The PDK used here is IHP SG13G2 with a modified .lib file: the timing, capacitance and power values were changed, while the .lef, .gds and wire RC files are unchanged. All results below are for the modified .lib, and differ from what the original PDK gives.

<file path="src/rtl/captura_pkg.sv">
// rtl/captura_pkg.sv - capture FSM encoding, output mode codes and RGB565 to 8-bit conversion
package captura_pkg;

  typedef enum logic [1:0] {
    ST_WAIT_VS_HIGH = 2'd0,
    ST_WAIT_VS_LOW  = 2'd1,
    ST_ROW_WAIT     = 2'd2,
    ST_ROW_CAPTURE  = 2'd3
  } state_e;

  localparam logic [1:0] MODE_RGB332 = 2'd0;
  localparam logic [1:0] MODE_GRAY8  = 2'd1;
  localparam logic [1:0] MODE_RAW_HI = 2'd2;

  // Gray weights R and B at 8x against the 6-bit G so a white pixel saturates to 0xFF.
  function automatic logic [7:0] rgb565_to_8(input logic [1:0] mode, input logic [15:0] pix);
    logic [4:0] r;
    logic [5:0] g;
    logic [4:0] b;
    logic [9:0] sum;
    logic [9:0] half;
    logic [7:0] res;
    r    = pix[15:11];
    g    = pix[10:5];
    b    = pix[4:0];
    sum  = {2'b00, r, 3'b000} + {4'b0000, g} + {2'b00, b, 3'b000};
    half = sum >> 1;
    case (mode)
      MODE_GRAY8:  res = (half > 10'd255) ? 8'hFF : half[7:0];
      MODE_RAW_HI: res = pix[15:8];
      default:     res = {r[4:2], g[5:3], b[4:3]};
    endcase
    return res;
  endfunction

endpackage

</file>
<file path="src/rtl/pixel_format_conv.sv">
// rtl/pixel_format_conv.sv - combinational RGB565 pixel to 8-bit output format
module pixel_format_conv
  import captura_pkg::*;
(
  input  logic [1:0]  mode_i,
  input  logic [15:0] pixel_i,
  output logic [7:0]  data_o
);

  assign data_o = rgb565_to_8(mode_i, pixel_i);

endmodule

</file>
<file path="src/rtl/captura_datos_param.sv">
// rtl/captura_datos_param.sv - camera frame capture with decimation into a dual-port RAM
module captura_datos_param
  import captura_pkg::*;
#(
  parameter int IMG_W    = 160,
  parameter int IMG_H    = 120,
  parameter int DEC_LOG2 = 2,
  parameter int ADDR_W   = 15
) (
  input  logic              pclk,
  input  logic              rst,
  input  logic              vsync,
  input  logic              href,
  input  logic [7:0]        data,
  input  logic              enable,
  input  logic [1:0]        mode,
  output logic [ADDR_W-1:0] DP_RAM_addr_out,
  output logic [7:0]        DP_RAM_data_out,
  output logic              DP_RAM_regW,
  output logic              frame_done,
  output logic              overflow
);

  localparam int CNT_W = 16;
  localparam logic [CNT_W-1:0] DEC_MASK = CNT_W'((1 << DEC_LOG2) - 1);
  localparam logic [CNT_W-1:0] IMG_W_C  = CNT_W'(IMG_W);
  localparam logic [CNT_W-1:0] IMG_H_C  = CNT_W'(IMG_H);
  localparam logic [ADDR_W-1:0] ROW_STEP = ADDR_W'(IMG_W);

  if (IMG_W * IMG_H > (2 ** ADDR_W)) begin : g_size_check
    $error("captura_datos_param: IMG_W*IMG_H does not fit in ADDR_W address bits");
  end

  state_e            state_q, state_d;
  logic [1:0]        mode_q, mode_d;
  logic              phase_q, phase_d;
  logic [7:0]        hi_q, hi_d;
  logic [CNT_W-1:0]  src_col_q, src_col_d;
  logic [CNT_W-1:0]  src_row_q, src_row_d;
  logic [ADDR_W-1:0] row_base_q, row_base_d;
  logic              wrote_any_q, wrote_any_d;
  logic [ADDR_W-1:0] addr_q, addr_d;
  logic [7:0]        wdata_q, wdata_d;
  logic              regw_q, regw_d;
  logic              done_q, done_d;
  logic              ovf_q, ovf_d;

  logic [7:0]        conv_data;
  logic [CNT_W-1:0]  out_col;
  logic [CNT_W-1:0]  out_row;
  logic              row_kept;
  logic              col_kept;

  pixel_format_conv u_conv (
    .mode_i  (mode_q),
    .pixel_i ({hi_q, data}),
    .data_o  (conv_data)
  );

  assign out_col  = src_col_q >> DEC_LOG2;
  assign out_row  = src_row_q >> DEC_LOG2;
  assign row_kept = (src_row_q & DEC_MASK) == '0;
  assign col_kept = (src_col_q & DEC_MASK) == '0;

  always_comb begin
    state_d     = state_q;
    mode_d      = mode_q;
    phase_d     = phase_q;
    hi_d        = hi_q;
    src_col_d   = src_col_q;
    src_row_d   = src_row_q;
    row_base_d  = row_base_q;
    wrote_any_d = wrote_any_q;
    addr_d      = addr_q;
    wdata_d     = wdata_q;
    ovf_d       = ovf_q;
    regw_d      = 1'b0;
    done_d      = 1'b0;

    case (state_q)
      ST_WAIT_VS_HIGH: begin
        if (vsync) state_d = ST_WAIT_VS_LOW;
      end

      ST_WAIT_VS_LOW: begin
        if (!vsync && enable) begin
          state_d     = ST_ROW_WAIT;
          mode_d      = mode;
          phase_d     = 1'b0;
          src_col_d   = '0;
          src_row_d   = '0;
          row_base_d  = '0;
          addr_d      = '0;
          ovf_d       = 1'b0;
          wrote_any_d = 1'b0;
        end
      end

      ST_ROW_WAIT: begin
        if (vsync) begin
          state_d = ST_WAIT_VS_LOW;
          done_d  = wrote_any_q;
        end else if (href) begin
          state_d   = ST_ROW_CAPTURE;
          hi_d      = data;
          phase_d   = 1'b1;
          src_col_d = '0;
        end
      end

      ST_ROW_CAPTURE: begin
        if (vsync) begin
          state_d = ST_WAIT_VS_LOW;
          done_d  = wrote_any_q;
        end else if (!href) begin
          // A kept source row owns one output row of RAM, whether or not it was complete.
          state_d   = ST_ROW_WAIT;
          phase_d   = 1'b0;
          src_row_d = src_row_q + CNT_W'(1);
          if (row_kept) row_base_d = row_base_q + ROW_STEP;
        end else if (!phase_q) begin
          hi_d    = data;
          phase_d = 1'b1;
        end else begin
          phase_d   = 1'b0;
          src_col_d = src_col_q + CNT_W'(1);
          if (row_kept && col_kept) begin
            if (out_row >= IMG_H_C) begin
              ovf_d = 1'b1;
            end else if (out_col < IMG_W_C) begin
              regw_d      = 1'b1;
              addr_d      = row_base_q + ADDR_W'(out_col);
              wdata_d     = conv_data;
              wrote_any_d = 1'b1;
            end
          end
        end
      end

      default: state_d = ST_WAIT_VS_HIGH;
    endcase
  end

  always_ff @(posedge pclk) begin
    if (rst) begin
      state_q     <= ST_WAIT_VS_HIGH;
      mode_q      <= MODE_RGB332;
      phase_q     <= 1'b0;
      hi_q        <= '0;
      src_col_q   <= '0;
      src_row_q   <= '0;
      row_base_q  <= '0;
      wrote_any_q <= 1'b0;
      addr_q      <= '0;
      wdata_q     <= '0;
      regw_q      <= 1'b0;
      done_q      <= 1'b0;
      ovf_q       <= 1'b0;
    end else begin
      state_q     <= state_d;
      mode_q      <= mode_d;
      phase_q     <= phase_d;
      hi_q        <= hi_d;
      src_col_q   <= src_col_d;
      src_row_q   <= src_row_d;
      row_base_q  <= row_base_d;
      wrote_any_q <= wrote_any_d;
      addr_q      <= addr_d;
      wdata_q     <= wdata_d;
      regw_q      <= regw_d;
      done_q      <= done_d;
      ovf_q       <= ovf_d;
    end
  end

  assign DP_RAM_addr_out = addr_q;
  assign DP_RAM_data_out = wdata_q;
  assign DP_RAM_regW     = regw_q;
  assign frame_done      = done_q;
  assign overflow        = ovf_q;

endmodule

</file>
<file path="config.mk">
export PLATFORM = ihp-sg13g2
export DESIGN_NAME = captura_datos_param
export DESIGN_NICKNAME = d
export VERILOG_FILES = /design/src/rtl/captura_pkg.sv /design/src/rtl/pixel_format_conv.sv /design/src/rtl/captura_datos_param.sv
export SDC_FILE = /design/constraint.sdc
export NUM_CORES = 1
export LEC_CHECK = 0
export BUFFER_PORTS_ARGS = -buffer_cell sg13g2_buf_2
export CAP_MARGIN = 20
export CORE_MARGIN = 25
export CORE_UTILIZATION = 35
export CTS_CLUSTER_DIAMETER = 150
export DETAILED_ROUTE_END_ITERATION = 16
export LIB_FILES = /design/modified/sg13g2_stdcell_typ_1p20V_25C.lib
export PLACE_DENSITY = 0.57
export SLEW_MARGIN = 20
export SYNTH_ARGS = -nofsm -noshare
export SYNTH_HDL_FRONTEND = slang
export SYNTH_SLANG_ARGS = --single-unit
</file>
<file path="constraint.sdc">
create_clock -name pclk -period 2 [get_ports pclk]
set_input_delay 0.4 -clock pclk [delete_from_list [all_inputs] [get_ports pclk]]
set_output_delay 0.4 -clock pclk [all_outputs]
set_load 0.01 [all_outputs]
</file>
<file path="ihp-sg13g2_excerpts/config.mk">
# Excerpt of ihp-sg13g2/config.mk
# The design's config.mk overrides what is set with ?=.
export DONT_USE_CELLS += \
sg13g2_lgcp_1 \
sg13g2_sighold \
sg13g2_slgcp_1 \
sg13g2_dfrbp_2
export MIN_ROUTING_LAYER    ?= Metal2
export MAX_ROUTING_LAYER    ?= Metal5
</file>
<file path="ihp-sg13g2_excerpts/tech.lef">
# Excerpt of ihp-sg13g2/lef/sg13g2_tech.lef
LAYER Metal1
  TYPE ROUTING ;
  DIRECTION HORIZONTAL ;
  PITCH 0.42 ;
  WIDTH 0.16 ;
END Metal1
LAYER Metal2
  TYPE ROUTING ;
  DIRECTION VERTICAL ;
  PITCH 0.48 ;
  WIDTH 0.20 ;
END Metal2
LAYER Metal3
  TYPE ROUTING ;
  DIRECTION HORIZONTAL ;
  PITCH 0.42 ;
  WIDTH 0.20 ;
END Metal3
LAYER Metal4
  TYPE ROUTING ;
  DIRECTION VERTICAL ;
  PITCH 0.48 ;
  WIDTH 0.20 ;
END Metal4
LAYER Metal5
  TYPE ROUTING ;
  DIRECTION HORIZONTAL ;
  PITCH 0.42 ;
  WIDTH 0.20 ;
END Metal5
# Excerpt of ihp-sg13g2/lef/sg13g2_stdcell.lef
SITE CoreSite
  CLASS CORE ;
  SIZE 0.48 BY 3.78 ;
END CoreSite
</file>
<file path="ihp-sg13g2_excerpts/setRC.tcl">
# Excerpt of ihp-sg13g2/setRC.tcl
# kohm/um and pF/um, for estimates until the routed wires are extracted.
set_layer_rc -layer Metal2 -resistance 2.53519E-03 -capacitance 1.69121E-04
set_layer_rc -layer Metal3 -resistance 1.54329E-03 -capacitance 1.82832E-04
set_layer_rc -layer Metal4 -resistance 6.31424E-04 -capacitance 1.66454E-04
set_layer_rc -layer Metal5 -resistance 6.84051E-04 -capacitance 8.57431E-05
set_wire_rc -signal -resistance 2.07259E-03 -capacitance 1.73072E-04
set_wire_rc -clock -resistance 2.48603E-03 -capacitance 1.44812E-04
</file>
<file path="ihp-sg13g2_excerpts/modified/cells.lib">
/* modified .lib (not the original values) */
/* An excerpt, not the whole library; the values are the modified ones that the flow read. It holds,
   for a selection of cell families, the type with the most total area after synthesis of the first
   run. Some cells of the worst setup path after layout of the first run are included. Delay tables
   are given for some arcs of that path, cut to the rows and columns near its slews and loads. Where
   several tables fit an arc's edges, the slowest sets its delay; tables that set no delay on this
   path are left out. Further tables are examples, with their first few index points only.
   Everything else is left out. */
/* /design/modified/sg13g2_stdcell_typ_1p20V_25C.lib (modified) */
library (sg13g2_stdcell_typ_1p20V_25C) {
  delay_model : table_lookup;
  capacitive_load_unit (1,pf);
  leakage_power_unit : "1pW";
  time_unit : "1ns";
  voltage_unit : "1V";
  nom_voltage : 1.2;
  power_lut_template (POWER_7x7ds1) {
    variable_1 : input_transition_time;
    variable_2 : total_output_net_capacitance;
  }
  lu_table_template (TIMING_DELAY_7x7ds1) {
    variable_1 : input_net_transition;
    variable_2 : total_output_net_capacitance;
  }
  power_lut_template (passive_POWER_7x1ds1) {
    variable_1 : input_transition_time;
  }
  cell (sg13g2_a21oi_1) {
    area : 9.072;
    cell_leakage_power : 133.938;
    pin (Y) {
      direction : "output";
      function : "!((A1*A2)+B1)";
    }
    pin (A1) {
      direction : "input";
      capacitance : 0.00244128;
      rise_capacitance : 0.0024186;
      fall_capacitance : 0.00246396;
    }
    pin (A2) {
      direction : "input";
      capacitance : 0.00247009;
      rise_capacitance : 0.00250761;
      fall_capacitance : 0.00243256;
    }
    pin (B1) {
      direction : "input";
      capacitance : 0.00233141;
      rise_capacitance : 0.00238853;
      fall_capacitance : 0.00227431;
    }
  }
  cell (sg13g2_a22oi_1) {
    area : 10.8486;
    pin (Y) {
      direction : "output";
      function : "!((A1*A2)+(B1*B2))";
      timing () {
        related_pin : "B1";
        timing_sense : negative_unate;
        timing_type : combinational;
        when : "(A1 * !A2)";
        cell_fall (TIMING_DELAY_7x7ds1) {
          index_1 ("0.0186, 0.0966, 0.174");
          index_2 ("0.001, 0.0234");
          values ( \
            "0.0353605, 0.119271", \
            "0.0585665, 0.152798", \
            "0.0726746, 0.18122" \
          );
        }
      }
    }
    pin (A1) {
      direction : "input";
      capacitance : 0.00251392;
      rise_capacitance : 0.00249526;
      fall_capacitance : 0.00253259;
    }
    pin (A2) {
      direction : "input";
      capacitance : 0.00250751;
      rise_capacitance : 0.00254912;
      fall_capacitance : 0.00246591;
    }
    pin (B1) {
      direction : "input";
      capacitance : 0.00246067;
      rise_capacitance : 0.00257179;
      fall_capacitance : 0.00234957;
    }
    pin (B2) {
      direction : "input";
      capacitance : 0.00244247;
      rise_capacitance : 0.00249382;
      fall_capacitance : 0.00239112;
    }
  }
  cell (sg13g2_and2_1) {
    area : 9.072;
    cell_leakage_power : 220.176;
    pin (X) {
      direction : "output";
      function : "(A*B)";
      timing () {
        related_pin : "A";
        timing_sense : positive_unate;
        timing_type : combinational;
        cell_rise (TIMING_DELAY_7x7ds1) {
          index_1 ("0.0186, 0.0966");
          index_2 ("0.001, 0.0234");
          values ( \
            "0.0669605, 0.136433", \
            "0.0994721, 0.169927" \
          );
        }
      }
    }
    pin (A) {
      direction : "input";
      capacitance : 0.00246628;
      rise_capacitance : 0.00246804;
      fall_capacitance : 0.00246452;
    }
    pin (B) {
      direction : "input";
      capacitance : 0.00246004;
      rise_capacitance : 0.00251181;
      fall_capacitance : 0.00240826;
    }
  }
  cell (sg13g2_buf_1) {
    area : 7.2576;
    cell_leakage_power : 94.8726;
    pin (X) {
      direction : "output";
      function : "A";
      timing () {
        related_pin : "A";
        timing_sense : positive_unate;
        timing_type : combinational;
        cell_rise (TIMING_DELAY_7x7ds1) {
          index_1 ("0.0186, 0.0966, 0.174");
          index_2 ("0.001, 0.0234");
          values ( \
            "0.0442338, 0.10263", \
            "0.0738471, 0.132813", \
            "0.0923713, 0.151993" \
          );
        }
      }
    }
    pin (A) {
      direction : "input";
      capacitance : 0.00183335;
      rise_capacitance : 0.00185711;
      fall_capacitance : 0.00180958;
    }
  }
  cell (sg13g2_dfrbpq_1) {
    area : 48.9888;
    cell_leakage_power : 878.088;
    pin (Q) {
      direction : "output";
      function : "IQ";
      timing () {
        related_pin : "CLK";
        timing_sense : non_unate;
        timing_type : rising_edge;
        cell_rise (TIMING_DELAY_7x7ds1) {
          index_1 ("0.0186, 0.0966");
          index_2 ("0.001, 0.0234, 0.039");
          values ( \
            "0.15006, 0.212694, 0.254277", \
            "0.186128, 0.249314, 0.291009" \
          );
        }
      }
    }
    pin (CLK) {
      direction : "input";
      capacitance : 0.00254811;
      rise_capacitance : 0.0027318;
      fall_capacitance : 0.00233379;
      internal_power () {
        rise_power (passive_POWER_7x1ds1) {
          index_1 ("0.0186, 0.0966");
          values ( \
            "0.0183377, 0.0176964" \
          );
        }
      }
    }
    pin (D) {
      direction : "input";
      capacitance : 0.00130605;
      rise_capacitance : 0.00129677;
      fall_capacitance : 0.00131534;
    }
    pin (RESET_B) {
      direction : "input";
      capacitance : 0.00467973;
      rise_capacitance : 0.00468886;
      fall_capacitance : 0.00467211;
    }
    ff (IQ,IQN) {
      clear : "RESET_B'";
      clocked_on : "CLK";
      next_state : "D";
    }
  }
  cell (sg13g2_inv_1) {
    area : 5.4432;
    cell_leakage_power : 90.7246;
    pin (Y) {
      direction : "output";
      function : "!(A)";
      timing () {
        related_pin : "A";
        timing_sense : negative_unate;
        timing_type : combinational;
        cell_rise (TIMING_DELAY_7x7ds1) {
          index_1 ("0.0186, 0.0966, 0.174");
          index_2 ("0.001, 0.0234");
          values ( \
            "0.0131614, 0.054334", \
            "0.0254934, 0.0815226", \
            "0.031654, 0.103059" \
          );
        }
      }
    }
    pin (A) {
      direction : "input";
      capacitance : 0.00203589;
      rise_capacitance : 0.00207263;
      fall_capacitance : 0.00199915;
    }
  }
  cell (sg13g2_mux2_1) {
    area : 18.144;
    cell_leakage_power : 214.315;
    pin (X) {
      direction : "output";
      function : "(!S*A0)+(S*A1)";
      timing () {
        related_pin : "A0";
        timing_sense : positive_unate;
        timing_type : combinational;
        cell_rise (TIMING_DELAY_7x7ds1) {
          index_1 ("0.0186, 0.0966");
          index_2 ("0.001, 0.0234, 0.039");
          values ( \
            "0.0458799, 0.0868911, 0.112669", \
            "0.0665036, 0.107708, 0.133542" \
          );
        }
      }
    }
    pin (A0) {
      direction : "input";
      capacitance : 0.00230786;
      rise_capacitance : 0.0023431;
      fall_capacitance : 0.00227261;
    }
    pin (A1) {
      direction : "input";
      capacitance : 0.00239423;
      rise_capacitance : 0.00242933;
      fall_capacitance : 0.00235913;
    }
    pin (S) {
      direction : "input";
      capacitance : 0.00419176;
      rise_capacitance : 0.00423017;
      fall_capacitance : 0.00415334;
    }
  }
  cell (sg13g2_nand2_1) {
    area : 7.2576;
    cell_leakage_power : 87.7452;
    pin (Y) {
      direction : "output";
      function : "!(A*B)";
    }
    pin (A) {
      direction : "input";
      capacitance : 0.00230874;
      rise_capacitance : 0.00234211;
      fall_capacitance : 0.00227538;
    }
    pin (B) {
      direction : "input";
      capacitance : 0.0023825;
      rise_capacitance : 0.00247682;
      fall_capacitance : 0.00228816;
    }
  }
  cell (sg13g2_nand3_1) {
    area : 9.072;
    pin (Y) {
      direction : "output";
      function : "!(A*B*C)";
      timing () {
        related_pin : "C";
        timing_sense : negative_unate;
        timing_type : combinational;
        cell_fall (TIMING_DELAY_7x7ds1) {
          index_1 ("0.0186, 0.0966");
          index_2 ("0.001, 0.0234, 0.039");
          values ( \
            "0.0365767, 0.123208, 0.182684", \
            "0.0530515, 0.143208, 0.203002" \
          );
        }
      }
    }
    pin (A) {
      direction : "input";
      capacitance : 0.00230382;
      rise_capacitance : 0.00233259;
      fall_capacitance : 0.00227504;
    }
    pin (B) {
      direction : "input";
      capacitance : 0.00240759;
      rise_capacitance : 0.00249193;
      fall_capacitance : 0.00232326;
    }
    pin (C) {
      direction : "input";
      capacitance : 0.00238334;
      rise_capacitance : 0.0024802;
      fall_capacitance : 0.00228647;
    }
  }
  cell (sg13g2_nor2_1) {
    area : 7.2576;
    cell_leakage_power : 124.385;
    pin (Y) {
      direction : "output";
      function : "!(A+B)";
      internal_power () {
        related_pin : "B";
        rise_power (POWER_7x7ds1) {
          index_1 ("0.0186, 0.0966, 0.174");
          index_2 ("0.001, 0.0234, 0.039");
          values ( \
            "0.00339231, 0.0040268, 0.00403061", \
            "0.00326562, 0.00364214, 0.00369608", \
            "0.00349964, 0.00360855, 0.00363746" \
          );
        }
      }
    }
    pin (A) {
      direction : "input";
      capacitance : 0.00252376;
      rise_capacitance : 0.00250011;
      fall_capacitance : 0.00254742;
    }
    pin (B) {
      direction : "input";
      capacitance : 0.00242282;
      rise_capacitance : 0.002484;
      fall_capacitance : 0.00236163;
    }
  }
  cell (sg13g2_nor4_2) {
    area : 21.7728;
    pin (Y) {
      direction : "output";
      function : "!(A+B+C+D)";
      timing () {
        related_pin : "C";
        timing_sense : negative_unate;
        timing_type : combinational;
        cell_rise (TIMING_DELAY_7x7ds1) {
          index_1 ("0.0186, 0.0966, 0.174, 0.3294");
          index_2 ("0.001, 0.0468");
          values ( \
            "0.0896598, 0.359176", \
            "0.112862, 0.384776", \
            "0.128458, 0.408579", \
            "0.150829, 0.456808" \
          );
        }
      }
    }
    pin (A) {
      direction : "input";
      capacitance : 0.00477987;
      rise_capacitance : 0.00472465;
      fall_capacitance : 0.00483508;
    }
    pin (B) {
      direction : "input";
      capacitance : 0.00474524;
      rise_capacitance : 0.00473084;
      fall_capacitance : 0.00475963;
    }
    pin (C) {
      direction : "input";
      capacitance : 0.00470781;
      rise_capacitance : 0.00473112;
      fall_capacitance : 0.0046845;
    }
    pin (D) {
      direction : "input";
      capacitance : 0.0045932;
      rise_capacitance : 0.0047465;
      fall_capacitance : 0.00443989;
    }
  }
  cell (sg13g2_o21ai_1) {
    area : 9.072;
    cell_leakage_power : 168.431;
    pin (Y) {
      direction : "output";
      function : "!((A1+A2)*B1)";
      timing () {
        related_pin : "A1";
        timing_sense : negative_unate;
        timing_type : combinational;
        cell_rise (TIMING_DELAY_7x7ds1) {
          index_1 ("0.0186, 0.0966");
          index_2 ("0.001, 0.0234, 0.039");
          values ( \
            "0.0501311, 0.16772, 0.248238", \
            "0.0715112, 0.192024, 0.272754" \
          );
        }
      }
    }
    pin (A1) {
      direction : "input";
      capacitance : 0.00256238;
      rise_capacitance : 0.00263278;
      fall_capacitance : 0.00249198;
    }
    pin (A2) {
      direction : "input";
      capacitance : 0.00253886;
      rise_capacitance : 0.00268093;
      fall_capacitance : 0.00239678;
    }
    pin (B1) {
      direction : "input";
      capacitance : 0.00243932;
      rise_capacitance : 0.00250771;
      fall_capacitance : 0.00237093;
    }
  }
  cell (sg13g2_or2_1) {
    area : 9.072;
    cell_leakage_power : 99.9586;
    pin (X) {
      direction : "output";
      function : "(A+B)";
      timing () {
        related_pin : "A";
        timing_sense : positive_unate;
        timing_type : combinational;
        cell_rise (TIMING_DELAY_7x7ds1) {
          index_1 ("0.0186, 0.0966, 0.174");
          index_2 ("0.001, 0.0234, 0.039");
          values ( \
            "0.059185, 0.128458, 0.174063", \
            "0.0982069, 0.168029, 0.21369", \
            "0.123372, 0.194107, 0.239724" \
          );
        }
      }
    }
    pin (A) {
      direction : "input";
      capacitance : 0.001975;
      rise_capacitance : 0.00196744;
      fall_capacitance : 0.00198255;
    }
    pin (B) {
      direction : "input";
      capacitance : 0.0018377;
      rise_capacitance : 0.00187917;
      fall_capacitance : 0.00179622;
    }
  }
  cell (sg13g2_tiehi) {
    area : 7.2576;
    cell_leakage_power : 54.0015;
    pin (L_HI) {
      direction : "output";
      function : "1";
    }
  }
  cell (sg13g2_xnor2_1) {
    area : 14.5152;
    cell_leakage_power : 179.186;
    pin (Y) {
      direction : "output";
      function : "!(A^B)";
      timing () {
        related_pin : "B";
        timing_sense : positive_unate;
        timing_type : combinational;
        when : "A";
        cell_fall (TIMING_DELAY_7x7ds1) {
          index_1 ("0.0186, 0.0966");
          index_2 ("0.001, 0.0234");
          values ( \
            "0.0517967, 0.117497", \
            "0.0748498, 0.142287" \
          );
        }
      }
      internal_power () {
        related_pin : "B";
        rise_power (POWER_7x7ds1) {
          index_1 ("0.0186, 0.0966, 0.174");
          index_2 ("0.001, 0.0234, 0.039");
          values ( \
            "0.0116934, 0.0116448, 0.0113795", \
            "0.0111977, 0.0114294, 0.0113731", \
            "0.0112059, 0.0114499, 0.0113691" \
          );
        }
      }
    }
    pin (A) {
      direction : "input";
      capacitance : 0.00539692;
      rise_capacitance : 0.00542878;
      fall_capacitance : 0.00536506;
    }
    pin (B) {
      direction : "input";
      capacitance : 0.00488478;
      rise_capacitance : 0.00490523;
      fall_capacitance : 0.00486433;
    }
  }
}
</file>
(results with the modified .lib)
[After elaboration in Yosys (flattened, before gate mapping)]
Index checks and enable logic that the tools add are counted.
Word-level totals
  latch bits: 0
  logic and storage cells: 130
  memory bits (read-only): 0
  memories kept: 0
  output and inout bits: 26
  input bits: 15
  flip-flop bits (word level): 87
  RAM bits: 0
Operators by class
  magnitude comparators: 3
  reductions and logical operators: 22
  divide/modulo/power cells: 0
  shift operators: 0
  equality and inequality tests: 21
  add/sub/neg operators: 6
  multipliers: 0
  bitwise operators: 7
  muxes and demuxes: 58
Operators with widths (count)
  $mux 15: 10
  $mux 16: 8
  $pmux 15 s2: 2
  $mux 8: 6
  $pmux 16 s3: 1
  $add 16x1->16 const B: 2
  $logic_not 16->1: 2
  $pmux 16 s2: 1
  $pmux 8 s2: 2
  $ne 2x2->1 const B: 14
  $reduce_and 7->1: 3
  $mux 1: 18
  $add 15x14->15: 1
  $add 15x8->15 const B: 1
  $ge 14x7->1 const B: 1
  $lt 14x8->1 const B: 1
  $mux 2: 6
  $add 10x8->10: 1
  $reduce_and 5->1: 2
  $add 8x6->9: 1
  $gt 9x8->1 const B: 1
  $pmux 2 s4: 1
  $reduce_and 4->1: 2
  $reduce_and 8->1: 1
  other kinds (16): 29

[Depth between registers and ports, before layout]
Gate-level depths: netlist of the first run.
  depth after elaboration: 8
  depth in mapped cells: 12
  mapped depth without buffers: 9

[By module]
From an unflattened synthesis of the first run, not the netlist that was laid out.
Unflattened totals
  cell total of the unflattened synthesis: 655
  area total of the unflattened synthesis: 9546.8 um^2
By module, submodules not included
  captura_datos_param: cells an instance 538, sequential area each 4017.1 um^2, instances 1, area each 8409.3 um^2
  pixel_format_conv: cells an instance 117, sequential area each 0.0 um^2, instances 1, area each 1137.5 um^2

[Worst setup path after synthesis of the first run]
OpenSTA, ideal clock, no wires.
  path kind: input to register
  start point: input href
  end point: register src_col_q[15]
  cell stages on the path: 10
  data arrival time: 1339 ps
  library setup time: 114 ps
  setup slack: 547 ps
  required time: 1886 ps
  cells stage by stage: and2_1 -> buf_8 -> a22oi_1 -> nor4_2 -> and4_1 -> buf_8 -> and2_2 -> nand3_1 -> xnor2_1 -> nor2_2
On the way
  word-level cells in the longest chain between the ends: 2
RTL lines
  start: declaration: line captura_datos_param.sv:13  | input logic href,
  $ne 2x2->1 (no line)
  $reduce_and 7->1 (no line) (*)
  end signal: assignment: line captura_datos_param.sv:164  | src_col_q <= src_col_d;
  end: declaration: line captura_datos_param.sv:38  | logic [CNT_W-1:0] src_col_q, src_col_d;
Mark *: on every way between the ends. The rest lies on a longest branch, timed or not.
A chain may end at the register's enable or synchronous reset.

[Worst setup path after layout of the first run]
  start point: register state_q[1]
  end point: register src_col_q[15]
On the way
  word-level cells in the longest chain between the ends: 3
RTL lines
  start: declaration: line captura_datos_param.sv:34  | state_e state_q, state_d;
  start signal: assignment: line captura_datos_param.sv:160  | state_q <= state_d;
  $eq 2x2->1 / $eq 2x1->1 (equally long branches): line captura_datos_param.sv:80  | case (state_q)
  $ne 2x2->1 (no line) / $reduce_bool 3->1 (equally long branches)
  $reduce_and 7->1 (no line)
Parallel ways exist; a longest one is shown, timed or not.

[The excerpt's cells in the synthesized netlist of the first run]
Instances and area
  dfrbpq_1: count 82, area 4017.1 um^2
  nor2_1: count 73, area 529.8 um^2
  xnor2_1: count 35, area 508.0 um^2
  nand2_1: count 67, area 486.3 um^2
  a21oi_1: count 42, area 381.0 um^2
  o21ai_1: count 35, area 317.5 um^2
  buf_1: count 37, area 268.5 um^2
  nand3_1: count 25, area 226.8 um^2
  and2_1: count 15, area 136.1 um^2
  a22oi_1: count 12, area 130.2 um^2
  inv_1: count 21, area 114.3 um^2
  or2_1: count 11, area 99.8 um^2
  mux2_1: count 3, area 54.4 um^2
  nor4_2: count 1, area 21.8 um^2
  tiehi: count 1, area 7.3 um^2
  other types (23): count 138, area 1683.8 um^2
  all cells: count 598, area 8982.6 um^2

[Slew, load and delay along the final worst setup path of the first run]
Loads are pin plus wire capacitance. Wire resistance can move a delay away from a plain table lookup.
Start of the path
  path kind: register to register
  launch clock arrival: 0.2346 ns
Arcs
  dfrbpq_1: arc CLK->Q, edge in and out rise->rise, input wire delay 0.0000 ns, input transition 0.0228 ns, fanout 4, load capacitance 0.0162 pF, arc delay 0.1943 ns, output arrival 0.4288 ns
  buf_1: arc A->X, edge in and out rise->rise, input wire delay 0.0002 ns, input transition 0.0707 ns, fanout 6, load capacitance 0.0182 pF, arc delay 0.1090 ns, output arrival 0.5380 ns
  and2_1: arc A->X, edge in and out rise->rise, input wire delay 0.0002 ns, input transition 0.0731 ns, fanout 5, load capacitance 0.0177 pF, arc delay 0.1417 ns, output arrival 0.6800 ns
  a22oi_1: arc B1->Y, edge in and out rise->fall, input wire delay 0.0002 ns, input transition 0.0833 ns, fanout 4, load capacitance 0.0193 pF, arc delay 0.1300 ns, output arrival 0.8102 ns
  nor4_2: arc C->Y, edge in and out fall->rise, input wire delay 0.0004 ns, input transition 0.1254 ns, fanout 4, load capacitance 0.0181 pF, arc delay 0.2211 ns, output arrival 1.0317 ns
  and4_1: arc C->X, edge in and out rise->rise, input wire delay 0.0003 ns, input transition 0.2054 ns, fanout 5, load capacitance 0.0195 pF, arc delay 0.2652 ns, output arrival 1.2972 ns
  and2_2: arc A->X, edge in and out rise->rise, input wire delay 0.0002 ns, input transition 0.1046 ns, fanout 3, load capacitance 0.0135 pF, arc delay 0.1441 ns, output arrival 1.4415 ns
  nand3_1: arc C->Y, edge in and out rise->fall, input wire delay 0.0002 ns, input transition 0.0470 ns, fanout 1, load capacitance 0.0059 pF, arc delay 0.0617 ns, output arrival 1.5034 ns
  xnor2_1: arc B->Y, edge in and out fall->fall, input wire delay 0.0000 ns, input transition 0.0587 ns, fanout 1, load capacitance 0.0067 pF, arc delay 0.0806 ns, output arrival 1.5840 ns
  nor2_2: arc B->Y, edge in and out fall->rise, input wire delay 0.0001 ns, input transition 0.0425 ns, fanout 1, load capacitance 0.0022 pF, arc delay 0.0405 ns, output arrival 1.6245 ns
End of the path
  data arrival time: 1.6245 ns
  required time: 2.1236 ns
  setup slack: 0.4991 ns

(results with the modified .lib)
==> results of run 1 <==
==> worst max-delay path by stage <==
stage                     depth (start not counted)            end  startpoint
final                                             9  src_col_q[15]  state_q[1]
after global routing                              9  src_col_q[15]  state_q[1]
after CTS                                         9  src_col_q[15]  state_q[1]
after detailed placement                          9  src_col_q[15]      enable
after global placement                            9  src_col_q[15]      enable
after floorplan                                  10  src_col_q[15]        href
==> cells in the final DEF (no fill, tap or decap), types with 9 or more instances in the layout <==
| cell | count |
|---|---|
| buf_2 | 40 |
| nand4_1 | 15 |
| nor3_1 | 13 |
| nand2_1 | 67 |
| and4_1 | 9 |
| tiehi | 82 |
| nor2_1 | 73 |
| a21oi_1 | 42 |
| xor2_1 | 23 |
| a22oi_1 | 12 |
| nand3_1 | 25 |
| dfrbpq_1 | 82 |
| and2_1 | 15 |
| inv_1 | 21 |
| nor2b_1 | 11 |
| a21o_1 | 10 |
| xnor2_1 | 35 |
| buf_4 | 14 |
| nand2b_1 | 9 |
| buf_1 | 28 |
| buf_16 | 16 |
| or2_1 | 11 |
| o21ai_1 | 35 |
==> flip-flops by register name, summed over array words and instances (netlist names), 2 cells and up <==
register,cells
row_base_q,10
src_row_q,16
DP_RAM_data_out,8
state_q,2
src_col_q,16
hi_q,8
mode_q,2
DP_RAM_addr_out,15
==> logic make-up after synthesis <==
kind of cell,after synthesis,synth area share (%)
AO/OA/AOI/OAI,108,12.09
XOR/XNOR,58,9.372
buffers and inverters,79,7.312
flip-flops,82,44.72
multiplexers,3,0.6060
other,1,0.08080
AND/OR/NAND/NOR,267,25.81
==> per-layer routing <==
layer   GRT usage, %  vias to the layer above
Metal1             -                     2217
Metal3         7.915                       54
Metal5             0                        -
Metal2         12.40                     1720
Metal4             0                        4
==> through the flow <==
step | cells | instance area (sq um) | util, % | hold WS, ns
finish | 721 | 10550 | 42.73 | 0.2385
global route | 721 | 10550 | 42.73 | 0.2588
CTS | 721 | 10550 | 42.73 | 0.2434
detailed placement | 690 | 9602 | 38.88 | 0.2362
global placement | 690 | 9602 | 38.88 | 0.2319
floorplan | 679 | 9571 | - | 0.2463
==> power by group through the flow <==
stage / sequential, mW / clock [mW] / combinational, mW
2_1_floorplan: 3.73 / 0 / 0.0889
5_1_grt: 3.70 / 3.24 / 0.135
4_1_cts: 3.70 / 3.17 / 0.117
3_5_place_dp: 3.73 / 0 / 0.117
6_report: 3.71 / 3.12 / 0.118
3_3_place_gp: 3.73 / 0 / 0.115
==> critical path, delay by kind of cell (launching register included) <==
family,cells,cell delay (ns)
and+or+nand+nor,6,0.87
DFF,1,0.19
AOI/OAI and AO/OA,1,0.13
buffers and inverters,1,0.11
xor gates and xnor gates,1,0.08
==> area by class of cell <==
| type | instances | area share, % |
|---|---|---|
| Multi-Input combinational cell | 436 | 40.76 |
| Sequential cell | 82 | 38.06 |
| Clock buffer | 31 | 9.025 |
| Tie cell | 82 | 5.639 |
| Timing Repair Buffer | 68 | 5.364 |
| Inverter | 22 | 1.152 |
==> impl_results.md, run 1 <==
- Vias/cell: 5.541
- Area grow syn2layout: 17.49%
- Nets: 724
- Final Power: 6.944 mW
- CP arrival: 1.62 ns
- Max-fanout violation count: 1
- Seq pwr share: 53.4%
- WL/cell: 21.82 um
- I/O Buffers: 40
- Post-route DRC: 0
- Core area: 24,700 sq um
- Max rail drop VDD: 13.54 mV
- Vias: 3,995
- Synth Register Bits: 82
- Final hold violations: 0
- Pin count of the biggest net entering global routing: 17
- Mean post-synth cell area: 15.02 sq um
- Postcts setup bufs: 0
- Leading area contributor after synthesis: dfrbpq_1
- Synth top cells by count: dfrbpq_1 (82), nor2_1 (73), nand2_1 (67)
- Metal4 WL: 167 um
- First-pass detailed-route iteration total: 4
- Post-synthesis cell count: 598
- Site Rows: 41
- Ratio of cells with drive above 1 in the final layout: 11.10%
- Worst Setup End Kind: register
- Antenna fix cells: 0
- CP cell instances: buf_1, and2_1, a22oi_1, nor4_2, and4_1, and2_2, nand3_1, xnor2_1, nor2_2
- Hold Startpoint: DP_RAM_addr_out[10]
- Final slew viol count: 0
- Worst Tran Pin Value: 0.3507 ns
- Num CTS Buffers: 17
- Metal2 WL: 8616 um
- # hold bufs at CTS: 0
- CP max-delay cell: and4_1
- CTS clk-pin slew, worst paths: 0.02 ns
- Reg2Reg Capture Point: src_col_q[15]
- WHS Endpoint: DP_RAM_addr_out[10]
- Initial Util: 36.37%
- Post-cts sizing count: 0
- Wirelength, routed: 15,730 um
- Max layer used: Metal5
- Critical path fanouts, max: 6
- Register area: 4017 sq um
- Cell Int Power: 6.357 mW
- WS Path Type: reg -> reg
- Post-route ant nets: 0
- Max Root-Sink Buffers: 2
- Most frequent cell after synthesis: dfrbpq_1
- Final-layout fill cell count: 1,566
- Sequential area share after synthesis: 44.72%
- RSZ-0062 raised after global routing: false
- Initial antenna violation count: 0
- Sw Pwr: 0.5868 mW
- Total die area: 44,190 sq um
- Slowest stage delay, CP: 0.27 ns
- Setup Skew: 0.004691 ns
- Clock Power Share: 44.9%
- Critical Path Source Type: register
- Hold-critical path depth: 2
- Final Cycle Share: 75.05%
- Vias in the first global route: 4,125
- CP required: 2.12 ns
- Area of the multi-input gates: 4302 sq um
- Die H: 210.2 um
- GR Overflow Total: 0
- Final critical-path required period: 1.501 ns
- GPL Wtd Cong: 0.4742
- Top cell type's share of synthesized area: 44.72%
- Setup ws final: 0.4991 ns
- Critical R2R Launch: state_q[1]
- H-tree depth: 4
- # Taps: 0
- IO Count: 41
- Die width: 210.2 um
- CTS tree: built
- Max Fclk: 0.6663 GHz
- Clock Latency Late Sink: 0.24 ns
- Static Leak: 900.3 nW
- R2R cell count: 9
- Synth area leaders: dfrbpq_1 (45%), nor2_1 (5.9%), xnor2_1 (5.7%)
- Post-DP HPWL: 12,170 um
- All-Layer GR Usage: 4.963%
- Initial DRC Count: 125
- Syn Std Cell Area: 8983 sq um
- Failing checks: fanout limit
- First-pass GRT wire length: 25,690 um
- Slew headroom: 86.01%
- Metal3 WL: 6940 um
- Hold crit path type: reg -> reg
- Dpl ws: 0.3459 ns
- Sw frac: 8.450%
- Cell variety after synth: 38
- Number of max-cap violations: 0
- Clock sink total: 82
- R2R setup slack: 0.50 ns
- Post-route setup TNS: 0 ns
- Synth warnings: 1
- Run status: finished, violations left
- # setup viols final: 0
- Top_reg_cell synth: dfrbpq_1
- CTS root buffer: buf_8
- Combinational share of power: 1.7%
- Cell Pwr Density: 658.0 nW/um^2
No activity file was read; power rests on OpenSTA's default activity.
==> run 2, diff against run 1 <==
clock period = 1.5 ns   (was 2 ns; I/O delays follow)
(results with the modified .lib)
==> run 2 against run 1 <==
- the flow still finishes with violations (fanout limit)
- sequential cell count unchanged
- largest cell class unchanged
- sequential share of layout area down 0.39 points
- critical path type unchanged
- total power up 33%
==> impl_results.md, run 2 (synthesis results as in run 1) <==
- Run status: finished, violations left
- Failing checks: fanout limit
- Commonest cells after routing, fill and taps aside: tiehi (82), dfrbpq_1 (81), nor2_1 (73)
- Cell Pwr Density: 867.7 nW/um^2 (+32%)
- Total die area: 44,190 sq um (unchanged)
- GR Overflow Total: 0 (unchanged)
- Final-layout fill cell count: 1,524 (-2.7%)
- Post-route setup TNS: 0 ns (unchanged)
- Final slew viol count: 0 (unchanged)
- Post-route cell area: 10,670 sq um (+1.1%)
- GPL Wtd Cong: 0.4707 (-0.74%)
- Vias: 4,037 (+1.1%)
- Dpl ws: 0.03462 ns (-0.3113 ns)
- Initial antenna violation count: 0 (unchanged)
- Wirelength, routed: 15,830 um (+0.58%)
- WHS: 0.2073 ns (-0.03125 ns)
- WS Path Type: reg -> reg
- Postcts setup bufs: 0 (unchanged)
- Number of max-cap violations: 0 (unchanged)
- Ratio of cells with drive above 1 in the final layout: 11.28% (+0.18 points)
- WL/cell: 21.50 um (-1.5%)
- Nets: 739 (+2.1%)
- Max Fclk: 0.7234 GHz (+8.6%)
- # hold bufs at CTS: 0 (unchanged)
- Worst Tran Pin Value: 0.3574 ns (+0.006700 ns)
- Post-DP Area: 9714 sq um (+1.2%)
- Die H: 210.2 um (unchanged)
- IO Count: 41 (unchanged)
- Final Cycle Share: 92.16% (+17 points)
- Slew headroom: 85.74% (-0.27 points)
- Critical Path Source Type: register
- Area grow syn2layout: 18.76%
- CTS clk-pin slew, worst paths: 0.02 ns (about the same)
- Worst Setup End Kind: register
- # Taps: 0 (unchanged)
- CP arrival: 1.50 ns (-0.12 ns)
- Post-cts sizing count: 0 (unchanged)
- Clock Latency Late Sink: 0.24 ns (about the same)
- Static Leak: 899.8 nW (about the same)
- All-Layer GR Usage: 4.993% (+0.030 points)
- CTS root buffer: buf_8
- Critical path fanouts, max: 7 (+1)
- Vias in the first global route: 4,170 (+1.1%)
- Initial DRC Count: 153 (+22%)
- Initial Util: 36.37% (unchanged)
- Final core occ: 43.20% (+0.46 points)
- # setup viols final: 0 (unchanged)
- Antenna fix cells: 0 (unchanged)
- Max-fanout violation count: 1 (unchanged)
- Pin count of the biggest net entering global routing: 17 (unchanged)
- Post-route DRC: 0 (unchanged)
- Post-route ant nets: 0 (unchanged)
- First-pass detailed-route iteration total: 4 (unchanged)
- Site Rows: 41 (unchanged)
- Vias/cell: 5.485 (-1.0%)
- Setup Skew: 0.003960 ns (-0.0007311 ns)
- RSZ-0062 raised after global routing: false
- CTS tree: built
- Clock sink total: 82 (unchanged)
- Die width: 210.2 um (unchanged)
- Core area: 24,700 sq um (unchanged)
- CP required: 1.62 ns (-0.50 ns)
- Hold crit path type: in -> reg
- Final critical-path required period: 1.382 ns (-0.1186 ns)
- Final hold violations: 0 (unchanged)
- Most common cell after layout, fill and taps aside: tiehi
- Max rail drop VDD: 24.52 mV (+81%)
- Num CTS Buffers: 17 (unchanged)
- Post-DP HPWL: 12,390 um (+1.8%)
- I/O Buffers: 40 (unchanged)
- Setup ws final: 0.1177 ns (-0.3814 ns)
- H-tree depth: 4 (unchanged)
- Max Root-Sink Buffers: 2 (unchanged)
- First-pass GRT wire length: 25,930 um (+0.95%)
[run 2: cell types whose count changed in the layout (fill, tap and decap cells not counted)]
cell      before  now
buf_1         28   41
buf_2         40   42
dfrbpq_1      82   81
dfrbpq_2       0    1
[run 2: cell type report]
| cell class | count | area (sq um) | area share (%) |
|---|---|---|---|
| repair buffers | 83 | 678.6 | 6.361 |
| multi-input cells | 436 | 4302 | 40.32 |
| flip-flops and latches | 82 | 4019 | 37.67 |
| clock buffers | 31 | 952.6 | 8.929 |
| inverters | 22 | 121.6 | 1.139 |
| tie cells | 82 | 595.1 | 5.578 |
[run 2: worst max-delay path: stages, from the launching register on]
cell and delay, ns:
dfrbpq_1 0.24, a22oi_1 0.15, or3_1 0.16, a22oi_1 0.07, o21ai_1 0.20, buf_1 0.14
a21o_1 0.12, a22oi_1 0.06, nand2b_1 0.06, a21oi_1 0.06
[run 2: routing by layer]
layer / GRT usage [%] / up-vias / routed length, um
Metal5: 0 / - / 7
Metal4: 0.07822 / 2 / 222
Metal3: 8.007 / 55 / 6875
Metal2: 12.34 / 1741 / 8720
Metal1: - / 2239 / -
[run 2: final timing paths]
kind | slack, ns | startpoint | cells after the start | end
worst min-delay path | 0.21 | data[2] | 3 | hi_q[2]
worst min register to register | 0.24 | DP_RAM_addr_out[9] | 2 | DP_RAM_addr_out[9]
worst max-delay path | 0.12 | hi_q[4] | 9 | DP_RAM_data_out[7]
worst max register to register | 0.12 | hi_q[4] | 9 | DP_RAM_data_out[7]
[run 2: power by group]
part | total [mW] | switching [mW] | internal [mW]
combinational | 0.162 | 0.0899 | 0.0724
clock | 4.15 | 0.682 | 3.47
sequential | 4.94 | 0.00568 | 4.94
[run 2: through the flow]
stage | power, mW | instances
final | 9.258 | 736
after floorplan | 5.092 | 679
after detailed placement | 5.139 | 705
after CTS | 9.313 | 736
after global routing | 9.426 | 736
after global placement | 5.136 | 705
==> run 3, diff against run 2 <==
GPL_ROUTABILITY_DRIVEN = 0   (was unset)
MAX_ROUTING_LAYER = Metal4   (was unset)
RECOVER_POWER = 25   (was unset)
(results with the modified .lib)
==> run 3 against run 2 <==
- the flow still finishes with violations (fanout limit)
- clock skew about the same
- cell count unchanged
- fmax up 0.34%
- non-clock buffer count unchanged
- via count up 0.47%
- critical path depth unchanged
==> impl_results.md, run 3 (synthesis results as in run 1) <==
- Site Rows: 41 (unchanged)
- WL/cell: 21.48 um (-0.12%)
- CTS tree: built
- Final slew viol count: 0 (unchanged)
- Vias: 4,056 (+0.47%)
- I/O Buffers: 40 (unchanged)
- Pin count of the biggest net entering global routing: 17 (unchanged)
- Post-route ant nets: 0 (unchanged)
- Clock Latency Late Sink: 0.24 ns (about the same)
- Die H: 210.2 um (unchanged)
- Critical Path Source Type: register
- Post-DP HPWL: 12,390 um (unchanged)
- RSZ-0062 raised after global routing: false
- Antenna fix cells: 0 (unchanged)
- All-Layer GR Usage: 6.907% (+1.9 points)
- Run status: finished, violations left
- Max Root-Sink Buffers: 2 (unchanged)
- # setup viols final: 0 (unchanged)
- Num CTS Buffers: 17 (unchanged)
- Final critical-path required period: 1.378 ns (-0.004631 ns)
- Worst Tran Pin Value: 0.3331 ns (-0.02431 ns)
- Clock sink total: 82 (unchanged)
- Post-route DRC: 0 (unchanged)
- # Taps: 0 (unchanged)
- Initial antenna violation count: 0 (unchanged)
- GR Overflow Total: 0 (unchanged)
- Hold crit path type: in -> reg
- CP arrival: 1.50 ns (about the same)
- CTS root buffer: buf_8
- Max Fclk: 0.7258 GHz (+0.34%)
- Die width: 210.2 um (unchanged)
- Final hold violations: 0 (unchanged)
- Vias in the first global route: 4,197 (+0.65%)
- Failing checks: fanout limit
- CP required: 1.62 ns (about the same)
- Ratio of cells with drive above 1 in the final layout: 8.424% (-2.9 points)
- Nets: 739 (unchanged)
- Max rail drop VDD: 24.57 mV (+0.23%)
- Final-layout fill cell count: 1,537 (+0.85%)
- Final Cycle Share: 91.85% (-0.31 points)
- Final core occ: 43.04% (-0.15 points)
- Wirelength, routed: 15,810 um (-0.12%)
- CTS clk-pin slew, worst paths: 0.02 ns (about the same)
- First-pass detailed-route iteration total: 4 (unchanged)
- Final Power: 9.259 mW (about the same)
- IO Count: 41 (unchanged)
- Vias/cell: 5.511 (+0.47%)
- Initial Util: 36.37% (unchanged)
- Cell Pwr Density: 871.0 nW/um^2 (+0.37%)
- First-pass GRT wire length: 25,930 um (unchanged)
- Area grow syn2layout: 18.34%
- Critical path fanouts, max: 7 (unchanged)
- Most common cell after layout, fill and taps aside: tiehi
- Number of max-cap violations: 0 (unchanged)
- Core area: 24,700 sq um (unchanged)
- Static Leak: 898.6 nW (-0.14%)
- Worst Setup End Kind: register
- Setup Skew: 0.004088 ns (+0.0001283 ns)
- Slew headroom: 86.71% (+0.97 points)
- WS Path Type: reg -> reg
- Post-route setup TNS: 0 ns (unchanged)
- Max-fanout violation count: 1 (unchanged)
- Commonest cells after routing, fill and taps aside: tiehi (82), dfrbpq_1 (81), nor2_1 (73)
- H-tree depth: 4 (unchanged)
- Initial DRC Count: 161 (+5.2%)
- Total die area: 44,190 sq um (unchanged)
==> run 3: cell types whose count changed in the layout (fill, tap and decap cells not counted) <==
cell,previous run,this run
buf_1,41,62
buf_2,42,21
==> run 3: per-stage QoR <==
step / instances / instance area (sq um) / hold slack [ns] / setup slack (ns)
6_report: 736 / 10630 / 0.2056 / 0.1223
5_1_grt: 736 / 10630 / 0.1854 / 0.00002387
4_1_cts: 736 / 10670 / 0.1929 / 0.1128
3_5_place_dp: 705 / 9714 / 0.2352 / 0.03462
3_3_place_gp: 705 / 9714 / 0.2322 / 0.05787
2_1_floorplan: 679 / 9571 / 0.2463 / 0.1471
==> run 3: what timing repair did <==
action | CTS | global route
hold buffers | 0 | 0
setup buffers | 0 | 0
resized for setup | 0 | 1
setup endpoints to repair | 0 | 1
==> run 3: final timing paths <==
kind                                    startpoint            endpoint  slack (ns)  depth (start not counted)
worst max-delay path                       hi_q[4]  DP_RAM_data_out[7]        0.12                          9
worst min-delay path                       data[5]             hi_q[5]        0.21                          3
worst max register to register             hi_q[4]  DP_RAM_data_out[7]        0.12                          9
worst min register to register  DP_RAM_addr_out[9]  DP_RAM_addr_out[9]        0.24                          2
==> run 3: per-layer routing <==
metal   vias to the layer above  wire length (um)  global-route usage (%)
Metal4                        0               217                 0.07822
Metal5                        -                 0                       -
Metal2                     1750              8734                   12.49
Metal3                       68              6855                   7.892
Metal1                     2238                 -                       -
==> run 3: critical path, cell delays in order (launching register included) <==
cell	delay, ns
dfrbpq_1	0.24
a22oi_1	0.15
or3_1	0.15
a22oi_1	0.07
o21ai_1	0.20
buf_1	0.14
a21o_1	0.12
a22oi_1	0.06
nand2b_1	0.06
a21oi_1	0.06
==> run 3: report_power, final <==
group,switching (mW),internal (mW),total [mW]
logic,0.0898,0.0718,0.162
registers,0.00573,4.94,4.94
clock network,0.683,3.47,4.16
==> run 3: layout make-up <==
type | count | area (sq um) | share of cell area, %
Clock buffer | 31 | 952.6 | 8.961
Inverter | 22 | 121.6 | 1.144
Multi-Input combinational cell | 436 | 4302 | 40.47
Sequential cell | 82 | 4019 | 37.81
Tie cell | 82 | 595.1 | 5.598
Timing Repair Buffer | 83 | 640.5 | 6.025
